--- src/rtl/cfg_loader_pkg.sv ---
// Shared types and constants for the configuration frame loader.
package cfg_loader_pkg;

    localparam int unsigned GEN_W   = 8;
    localparam int unsigned STATE_W = 3;

    typedef logic [STATE_W-1:0] state_t;

    localparam state_t ST_IDLE  = 3'd0;
    localparam state_t ST_SHIFT = 3'd1;
    localparam state_t ST_CHECK = 3'd2;
    localparam state_t ST_DONE  = 3'd3;
    localparam state_t ST_ERROR = 3'd4;

endpackage

--- src/rtl/cfg_frame_loader_if.sv ---
// Bitstream input handshake plus committed-configuration status bundle.
interface cfg_frame_loader_if
    import cfg_loader_pkg::*;
#(
    parameter int unsigned CFG_BITS = 64,
    parameter int unsigned CHUNK    = 4
);

    logic                start;
    logic                valid;
    logic [CHUNK-1:0]    data;
    logic [CFG_BITS-1:0] cfg;
    logic                busy;
    logic                done;
    logic                err;
    logic                fab_rst;
    logic [GEN_W-1:0]    gen;

    modport master (
        output start, valid, data,
        input  cfg, busy, done, err, fab_rst, gen
    );

    modport slave (
        input  start, valid, data,
        output cfg, busy, done, err, fab_rst, gen
    );

endinterface

--- src/rtl/cfg_frame_loader.sv ---
// Loads a chunked frame into a shadow register, checks its XOR chunk and only
// then commits it to the live fabric configuration.
module cfg_frame_loader
    import cfg_loader_pkg::*;
#(
    parameter int unsigned CFG_BITS = 64,
    parameter int unsigned CHUNK    = 4
) (
    input  logic               clk,
    input  logic               rst,
    cfg_frame_loader_if.slave  bus
);

    localparam int unsigned NCHUNK = CFG_BITS / CHUNK;
    localparam int unsigned CNT_W  = (NCHUNK > 1) ? $clog2(NCHUNK) : 1;
    localparam logic [CNT_W-1:0] LAST_CNT = CNT_W'(NCHUNK - 1);

    generate
        if ((CFG_BITS % CHUNK) != 0) begin : g_bad_params
            $error("cfg_frame_loader: CFG_BITS must be a multiple of CHUNK");
        end
    endgenerate

    state_t              state_q,   state_d;
    logic [CNT_W-1:0]    cnt_q,     cnt_d;
    logic [CHUNK-1:0]    par_q,     par_d;
    logic [CFG_BITS-1:0] shadow_q,  shadow_d;
    logic [CFG_BITS-1:0] cfg_q,     cfg_d;
    logic                busy_q,    busy_d;
    logic                done_q,    done_d;
    logic                err_q,     err_d;
    logic                fab_rst_q, fab_rst_d;
    logic [GEN_W-1:0]    gen_q,     gen_d;

    // Next-state and output logic; start overrides everything, including valid.
    always_comb begin
        state_d   = state_q;
        cnt_d     = cnt_q;
        par_d     = par_q;
        shadow_d  = shadow_q;
        cfg_d     = cfg_q;
        done_d    = done_q;
        err_d     = err_q;
        fab_rst_d = fab_rst_q;
        gen_d     = gen_q;

        if (bus.start) begin
            state_d = ST_SHIFT;
            cnt_d   = '0;
            par_d   = '0;
            done_d  = 1'b0;
            err_d   = 1'b0;
        end else begin
            case (state_q)
                ST_SHIFT: begin
                    if (bus.valid) begin
                        // Truncating the concat keeps the first chunk heading toward the MSBs.
                        shadow_d = CFG_BITS'({shadow_q, bus.data});
                        par_d    = par_q ^ bus.data;
                        cnt_d    = cnt_q + CNT_W'(1);
                        if (cnt_q == LAST_CNT) begin
                            state_d = ST_CHECK;
                        end
                    end
                end
                ST_CHECK: begin
                    if (bus.valid) begin
                        if (bus.data == par_q) begin
                            cfg_d     = shadow_q;
                            done_d    = 1'b1;
                            fab_rst_d = 1'b0;
                            gen_d     = gen_q + GEN_W'(1);
                            state_d   = ST_DONE;
                        end else begin
                            err_d   = 1'b1;
                            state_d = ST_ERROR;
                        end
                    end
                end
                default: begin
                end
            endcase
        end

        busy_d = (state_d == ST_SHIFT) || (state_d == ST_CHECK);
    end

    always_ff @(posedge clk) begin
        if (rst) begin
            state_q   <= ST_IDLE;
            cnt_q     <= '0;
            par_q     <= '0;
            shadow_q  <= '0;
            cfg_q     <= '0;
            busy_q    <= 1'b0;
            done_q    <= 1'b0;
            err_q     <= 1'b0;
            fab_rst_q <= 1'b1;
            gen_q     <= '0;
        end else begin
            state_q   <= state_d;
            cnt_q     <= cnt_d;
            par_q     <= par_d;
            shadow_q  <= shadow_d;
            cfg_q     <= cfg_d;
            busy_q    <= busy_d;
            done_q    <= done_d;
            err_q     <= err_d;
            fab_rst_q <= fab_rst_d;
            gen_q     <= gen_d;
        end
    end

    assign bus.cfg     = cfg_q;
    assign bus.busy    = busy_q;
    assign bus.done    = done_q;
    assign bus.err     = err_q;
    assign bus.fab_rst = fab_rst_q;
    assign bus.gen     = gen_q;

endmodule

--- src/flat_wrapper.sv ---
// flat-port wrapper written by rule: the top's interface ports become plain ports
module cfg_frame_loader_flat import cfg_loader_pkg::*;
#(
    parameter int unsigned CFG_BITS = 64,
    parameter int unsigned CHUNK    = 4
)
  (clk, rst, bus_start, bus_valid, bus_data, bus_cfg, bus_busy, bus_done, bus_err, bus_fab_rst, bus_gen);
  cfg_frame_loader_if #(.CFG_BITS(CFG_BITS), .CHUNK(CHUNK)) bus_i ();
  input  logic clk;
  input  logic rst;
  input wire logic [$bits(bus_i.start)-1:0] bus_start;
  input wire logic [$bits(bus_i.valid)-1:0] bus_valid;
  input wire logic [$bits(bus_i.data)-1:0] bus_data;
  output wire logic [$bits(bus_i.cfg)-1:0] bus_cfg;
  output wire logic [$bits(bus_i.busy)-1:0] bus_busy;
  output wire logic [$bits(bus_i.done)-1:0] bus_done;
  output wire logic [$bits(bus_i.err)-1:0] bus_err;
  output wire logic [$bits(bus_i.fab_rst)-1:0] bus_fab_rst;
  output wire logic [$bits(bus_i.gen)-1:0] bus_gen;
  assign bus_i.start = bus_start;
  assign bus_i.valid = bus_valid;
  assign bus_i.data = bus_data;
  assign bus_cfg = bus_i.cfg;
  assign bus_busy = bus_i.busy;
  assign bus_done = bus_i.done;
  assign bus_err = bus_i.err;
  assign bus_fab_rst = bus_i.fab_rst;
  assign bus_gen = bus_i.gen;
  cfg_frame_loader #(.CFG_BITS(CFG_BITS), .CHUNK(CHUNK)) u_core (.clk(clk), .rst(rst), .bus(bus_i));
endmodule
--- config.mk ---
export PLATFORM = ihp-sg13g2
export DESIGN_NAME = cfg_frame_loader_flat
export DESIGN_NICKNAME = d
export VERILOG_FILES = /design/src/rtl/cfg_loader_pkg.sv /design/src/rtl/cfg_frame_loader_if.sv /design/src/rtl/cfg_frame_loader.sv /design/src/flat_wrapper.sv
export SDC_FILE = /design/constraint.sdc
export NUM_CORES = 1
export LEC_CHECK = 0
export BUFFER_PORTS_ARGS = -buffer_cell sg13g2_buf_2
export CORE_ASPECT_RATIO = 0.8
export CORE_MARGIN = 20
export CORE_UTILIZATION = 50
export DETAILED_ROUTE_END_ITERATION = 10
export PLACE_DENSITY_LB_ADDON = 0.3
export REMOVE_ABC_BUFFERS = 1
export SETUP_SLACK_MARGIN = 0.15
export SLEW_MARGIN = 0
export SYNTH_ARGS = -nofsm -noshare
export SYNTH_HDL_FRONTEND = slang
export SYNTH_SLANG_ARGS = --single-unit
--- constraint.sdc ---
create_clock -name clk -period 1.7 [get_ports clk]
set_clock_uncertainty 0.05 [all_clocks]
set_input_delay 0.085 -clock clk [delete_from_list [all_inputs] [get_ports clk]]
set_output_delay 0.085 -clock clk [all_outputs]
set_load 0.01 [all_outputs]
==> results of run 1 <==
-- per-stage QoR --
stage / total power, mW / area, um^2 / utilization [%] / TNS (ns)
6_report: 9.05 / 16100 / 66.9 / 0
2_1_floorplan: 4.95 / 12900 / - / -154.35
4_1_cts: 9.06 / 16100 / 66.9 / 0
3_5_place_dp: 5.05 / 14400 / 60.1 / 0
5_1_grt: 9.27 / 16100 / 66.9 / 0
3_3_place_gp: 5.05 / 14400 / 60.1 / 0
-- logic make-up (layout without fill, tap and decap cells) --
kind of cell | after synthesis | count (layout)
other | 1 | 151
buffers and inverters | 77 | 259
DFF | 151 | 151
muxes | 7 | 7
and+or+nand+nor | 255 | 255
AOI/OAI and AO/OA | 206 | 206
xor gates and xnor gates | 11 | 11
-- worst max-delay path, delay by kind of cell --
family                 cells  cell delay [ns]
and+or+nand+nor            3             0.35
buffers and inverters      6             1.10
AOI/OAI and AO/OA          1             0.07
-- cell usage after synthesis (all sizes together) --
cell / count
dfrbpq: 151
a21oi: 136
nand2: 130
buf: 74
o21ai: 69
nand4: 68
nor2: 20
nand3: 11
nor2b: 11
mux2: 7
xnor2: 6
xor2: 5
inv: 3
nand2b: 3
nor3: 3
nor4: 3
and4: 2
or3: 2
a22oi: 1
and2: 1
or2: 1
tiehi: 1
-- what timing repair did --
item                                   in CTS  in global routing
endpoints found under the hold margin      15                  0
setup endpoints to repair                   0                  6
hold buffers                                6                  0
gates resized for setup                     0                  2
-- registers in the layout (all words and copies together), names as in the netlist, 3 cells and up --
name,count
u_core.bus.cfg,64
u_core.shadow_q,64
u_core.bus.gen,8
u_core.cnt_q,4
u_core.par_q,4
u_core.state_q,3
-- final cells by class --
class                           count  share of cell area, %
Clock buffer                       49                   9.35
Inverter                            3                  0.101
Multi-Input combinational cell    479                   27.1
Tie cell                          151                   6.81
Timing Repair Buffer              198                   10.4
Sequential cell                   151                   46.0
Clock inverter                      9                  0.304
-- routing by layer --
metal | part of all wire, % | track usage [%] | vias to the layer above
Metal4 | 1.0 | 0 | 0
Metal1 | - | - | 3126
Metal3 | 44 | 13.0 | 59
Metal5 | 0 | 0 | -
Metal2 | 55 | 19.6 | 2541
-- worst paths after layout --
kind                      from                  to  slack (ns)
max                  bus_valid  u_core.shadow_q[4]        0.29
min                        rst     u_core.bus.busy        0.01
max reg2reg  u_core.state_q[2]  u_core.shadow_q[4]        0.29
min reg2reg    u_core.bus.done     u_core.bus.done        0.23
-- power breakdown --
| group | switching [mW] | internal [mW] |
|---|---|---|
| clock network | 1.21 | 2.80 |
| registers | 0.00416 | 4.82 |
| logic | 0.156 | 0.0493 |
| total | 1.37 | 7.67 |
==> results.py, run 1 <==
metrics = {
    "run_status": {
        "outcome": "complete, but fails checks",
        "violations": "max-fanout violations",
    },
    "sta": {
        "min_period_over_period_pct": 83.2,
        "max_slew_margin_pct": 89.8,
        "post-route-worst-setup-slack_ns": 0.286,
        "finalHoldViolations": 0,
        "tightestPinTransition_ns": 0.257,
        "fmax_ghz": 0.707,
        "timing.final.max_slew_violations": 0,
        "min_period_ns": 1.41,
        "fin_worst_hold_slack_ns": 0.0123,
        "grt_setup_unrepaired": "false",
        "timing.final.setup_violations": 0,
        "pins_over_their_fanout_limit": 1,
    },
    "job": {
        "max-cap-violations": 0,
    },
    "route": {
        "routed_via_density": 5.51,
        "detailedRoute.firstPassIterationCount": 4,
        "wl_metal3_um": 10400,
        "drc": 0,
        "totalWireLength_um": 23600,
        "postRouteAntennaNets": 0,
        "via_count": 5726,
        "wire_per_inst_um": 22.7,
        "wl_metal4_um": 237,
        "detail_route.wirelength.metal2_um": 13000,
        "drtIter0Drc": 258,
    },
    "clock_network": {
        "cts.path.max_buffers": 3,
        "clock_tree.root_cell": "sg13g2_buf_8",
        "clock-sinks": 151,
        "clock_transition_at_the_register_clock_pins_on_the_worst_setup_and_hold_paths_after_cts_ns": 0.02,
        "post_cts_setup_inserts": 0,
        "clk_latency_worst_skew_pair_ns": 0.37,
        "cts_tree": "built",
        "cts.htree.levels": 5,
        "cts_inserted_buffers": 49,
    },
    "worst_setup_path": {
        "setup.worst_path.class": "input pin to register",
        "crit_path_start_kind": "input pin",
        "cp_slowest_cell": "sg13g2_dlygate4sd3_1",
        "critical_path_required_ns": 1.89,
        "critical_path.cell_chain": "dlygate4sd3_1 > buf_2 > nor2b_2 > buf_1 > nand3_1 > buf_1 > buf_2 > buf_1 > nand2_1 > a21oi_1",
        "timing.reg2reg.worst_path_depth": 8,
        "crit_path_frequent_cell": "sg13g2_buf_1",
        "cpPeakStageDelay_ns": 0.35,
        "worst_endpoint_data_arrival_time_ns": 1.60,
        "timing.critical_path.to_type": "register",
        "cp_max_fo": 8,
    },
    "logic_synthesis": {
        "syn_area_per_cell_um2": 17.7,
        "netlist_top_cells_area": "sg13g2_dfrbpq_1, sg13g2_a21oi_1, sg13g2_nand2_1, sg13g2_nand4_1, sg13g2_o21ai_1",
        "post_synth_and_or_nand_nor_area_fraction_pct": 17.5,
        "sequential_fraction_of_the_synthesis_area_pct": 59.0,
        "yosysTopAreaCell": "sg13g2_dfrbpq_1",
        "yosys_register_bits": 151,
        "synth_comb_area_leader": "simple AND/OR/NAND/NOR gates",
        "synth_compound_gate_area_share_pct": 14.9,
        "synth.distinct_cells": 26,
        "mappedNetlistArea_um2": 12500,
        "synth_top_area_share_pct": 59.0,
        "synthesis.yosys.warnings": 1,
        "synth.area.mux_share_pct": 1.01,
        "synthCells": 708,
        "post_synth_xor_area_fraction_pct": 1.27,
    },
    "worst_hold_path": {
        "hold_class": "input pin to register",
        "hold-path-cell-count": 3,
    },
    "finish": {
        "multi_input_area_um2": 4350,
        "fillers": 1198,
        "antenna_cells": 0,
        "finalNetCount": 1041,
        "drive_above_1_share_pct": 14.3,
        "final-seq-area_um2": 7400,
        "area_overhead_of_the_layout_relative_to_synthesis_pct": 28.2,
        "post_layout_nonfiller_instances": 1040,
        "mostFrequentLayoutCells": "sg13g2_dfrbpq_1, sg13g2_tiehi, sg13g2_a21oi_1",
    },
    "place": {
        "gp_routability_congestion": 0.524,
        "place.detailed.hpwl_um": 17400,
        "portBuffers": 83,
        "pre_cts_ws_ns": 0.297,
        "numPlacedInstances": 976,
    },
    "floorplanning": {
        "floorplan.initialDensity_pct": 52.2,
        "fp.dieArea_um2": 39400,
        "row_count": 36,
        "tap_cells": 0,
        "fp.dieW_um": 217,
        "io_pins": 84,
        "die_height_um": 182,
        "design.core.area_um2": 24000,
    },
    "global_route": {
        "number_of_antenna_violations_at_the_first_check_in_global_routing": 0,
        "grt_first_pass_wirelength_um": 37600,
        "first_global_vias": 6012,
        "global_route.overflow_total": 0,
        "grt_start_max_net_pins": 17,
        "grt.total_usage_pct": 7.97,
    },
    "power_and_ir_drop": {
        "leakage_power_summed_over_all_cells_nw": 582,
        "cellPowerDensity_nw_per_um2": 562,
        "vdd_ir_max_uv": 6790,
    },
}
(Power assumes the default switching activity.)
==> run 2, diff against run 1 <==
==> constraint.sdc (replaced) <==
create_clock -name clk -period 1.35 [get_ports clk]
set_clock_uncertainty 0.05 [all_clocks]
set_input_delay 0.0675 -clock clk [delete_from_list [all_inputs] [get_ports clk]]
set_output_delay 0.0675 -clock clk [all_outputs]
set_load 0.01 [all_outputs]
==> results.py, run 2 (synthesis results as in run 1) <==
metrics = {
    "run_status": {
        "outcome": "complete, but fails checks",
        "violations": "max-fanout violations",
    },
    "route": {
        "postRouteAntennaNets": 0,
        "drc": 0,
        "detail_route.wirelength.metal2_um": 13300,
        "wl_metal4_um": 825,
        "wire_per_inst_um": 23.6,
        "detailedRoute.firstPassIterationCount": 4,
        "via_count": 6071,
        "wl_metal3_um": 11200,
        "totalWireLength_um": 25400,
        "drtIter0Drc": 291,
        "routed_via_density": 5.63,
    },
    "place": {
        "postPlaceCellArea_um2": 14600,
        "gp_routability_congestion": 0.526,
        "place.detailed.hpwl_um": 18200,
        "portBuffers": 83,
        "numPlacedInstances": 985,
    },
    "worst_setup_path": {
        "cp_max_fo": 8,
        "crit_path_start_kind": "register",
        "setup.worst_path.class": "register to register",
        "worst_endpoint_data_arrival_time_ns": 1.41,
        "critical_path_required_ns": 1.54,
        "timing.reg2reg.worst_path_depth": 6,
        "timing.critical_path.to_type": "register",
    },
    "clock_network": {
        "clk_latency_worst_skew_pair_ns": 0.37,
        "clock-sinks": 151,
        "clock_transition_at_the_register_clock_pins_on_the_worst_setup_and_hold_paths_after_cts_ns": 0.03,
        "cts.path.max_buffers": 3,
        "cts_inserted_buffers": 49,
        "clock_tree.root_cell": "sg13g2_buf_8",
        "cts.htree.levels": 5,
        "cts_tree": "built",
    },
    "floorplanning": {
        "die_height_um": 182,
        "fp.dieArea_um2": 39400,
        "io_pins": 84,
        "fp.dieW_um": 217,
        "tap_cells": 0,
        "floorplan.initialDensity_pct": 52.2,
        "row_count": 36,
        "design.core.area_um2": 24000,
    },
    "finish": {
        "final_core_util_pct": 71.2,
        "layout.cells.most_common": "sg13g2_tiehi",
        "fillers": 1110,
        "mostFrequentLayoutCells": "sg13g2_tiehi, sg13g2_dfrbpq_1, sg13g2_a21oi_1",
        "finalInstanceArea_um2": 17100,
        "post_layout_nonfiller_instances": 1078,
        "area_overhead_of_the_layout_relative_to_synthesis_pct": 36.4,
        "drive_above_1_share_pct": 20.1,
        "finalNetCount": 1079,
        "antenna_cells": 0,
    },
    "sta": {
        "timing.final.setup_violations": 0,
        "min_period_ns": 1.21,
        "min_period_over_period_pct": 89.9,
        "tightestPinTransition_ns": 0.226,
        "finalHoldViolations": 0,
        "fin_worst_hold_slack_ns": 0.223,
        "fmax_ghz": 0.824,
        "grt_setup_unrepaired": "true",
        "pins_over_their_fanout_limit": 1,
        "timing.final.max_slew_violations": 0,
        "max_slew_margin_pct": 91.0,
        "setup-tns-final_ns": 0,
    },
    "global_route": {
        "first_global_vias": 6218,
        "global_route.overflow_total": 0,
        "number_of_antenna_violations_at_the_first_check_in_global_routing": 0,
        "grt.total_usage_pct": 8.34,
        "grt_first_pass_wirelength_um": 39300,
        "grt_start_max_net_pins": 17,
    },
    "power_and_ir_drop": {
        "leakage_power_summed_over_all_cells_nw": 552,
        "cellPowerDensity_nw_per_um2": 671,
        "vdd_ir_max_uv": 13100,
    },
    "worst_hold_path": {
        "hold-path-cell-count": 4,
        "hold_class": "input pin to register",
    },
    "job": {
        "max-cap-violations": 0,
    },
}
==> run 2: per-stage QoR <==
| step | worst slack [ns] | power (mW) |
|---|---|---|
| after global routing | 0.0594 | 11.8 |
| after detailed placement | 0.0260 | 6.38 |
| after CTS | 0.139 | 11.5 |
| after global placement | 0.0689 | 6.37 |
| after floorplan | -1.72 | 6.24 |
| final | 0.137 | 11.5 |
==> run 2: critical path: stages (launching register included) <==
cell             delay, ns
sg13g2_dfrbpq_2       0.19
sg13g2_xnor2_1        0.11
sg13g2_nand4_1        0.17
sg13g2_buf_4          0.16
sg13g2_buf_1          0.09
sg13g2_nor4_2         0.15
sg13g2_mux2_1         0.18
==> run 2: timing repair <==
action	4_1_cts	5_1_grt
setup buffers	4	24
cloned	0	0
endpoints found under the hold margin	14	0
hold buffers	7	0
gates resized for setup	41	69
setup endpoints to repair	122	128
pin swaps	18	91
==> run 2: area by class of cell <==
cell class,instances,area [um^2],area share [%]
Tie cell,151,1100,6.40
Timing Repair Buffer,236,2640,15.4
Clock buffer,49,1500,8.79
Multi-Input combinational cell,479,4400,25.7
Sequential cell,151,7400,43.3
Inverter,3,16.3,0.0954
Clock inverter,9,49.0,0.286
==> run 2: routing by layer <==
layer	GRT usage (%)	vias up	share of wire, %
Metal5	0	-	0.15
Metal4	0.101	2	3.2
Metal3	13.6	149	44
Metal2	20.4	2722	52
Metal1	-	3198	-
==> run 2: path summary, 6_finish.rpt <==
check | startpoint | to | slack, ns
setup / recovery | u_core.par_q[2] | u_core.bus.gen[7] | 0.14
hold / removal | bus_data[1] | u_core.shadow_q[1] | 0.22
setup reg to reg | u_core.par_q[2] | u_core.bus.gen[7] | 0.14
hold reg to reg | u_core.bus.done | u_core.bus.done | 0.24
==> run 2: power by group <==
part	internal (mW)	switching [mW]
logic	0.126	0.214
registers	6.07	0.00575
clock network	3.53	1.54
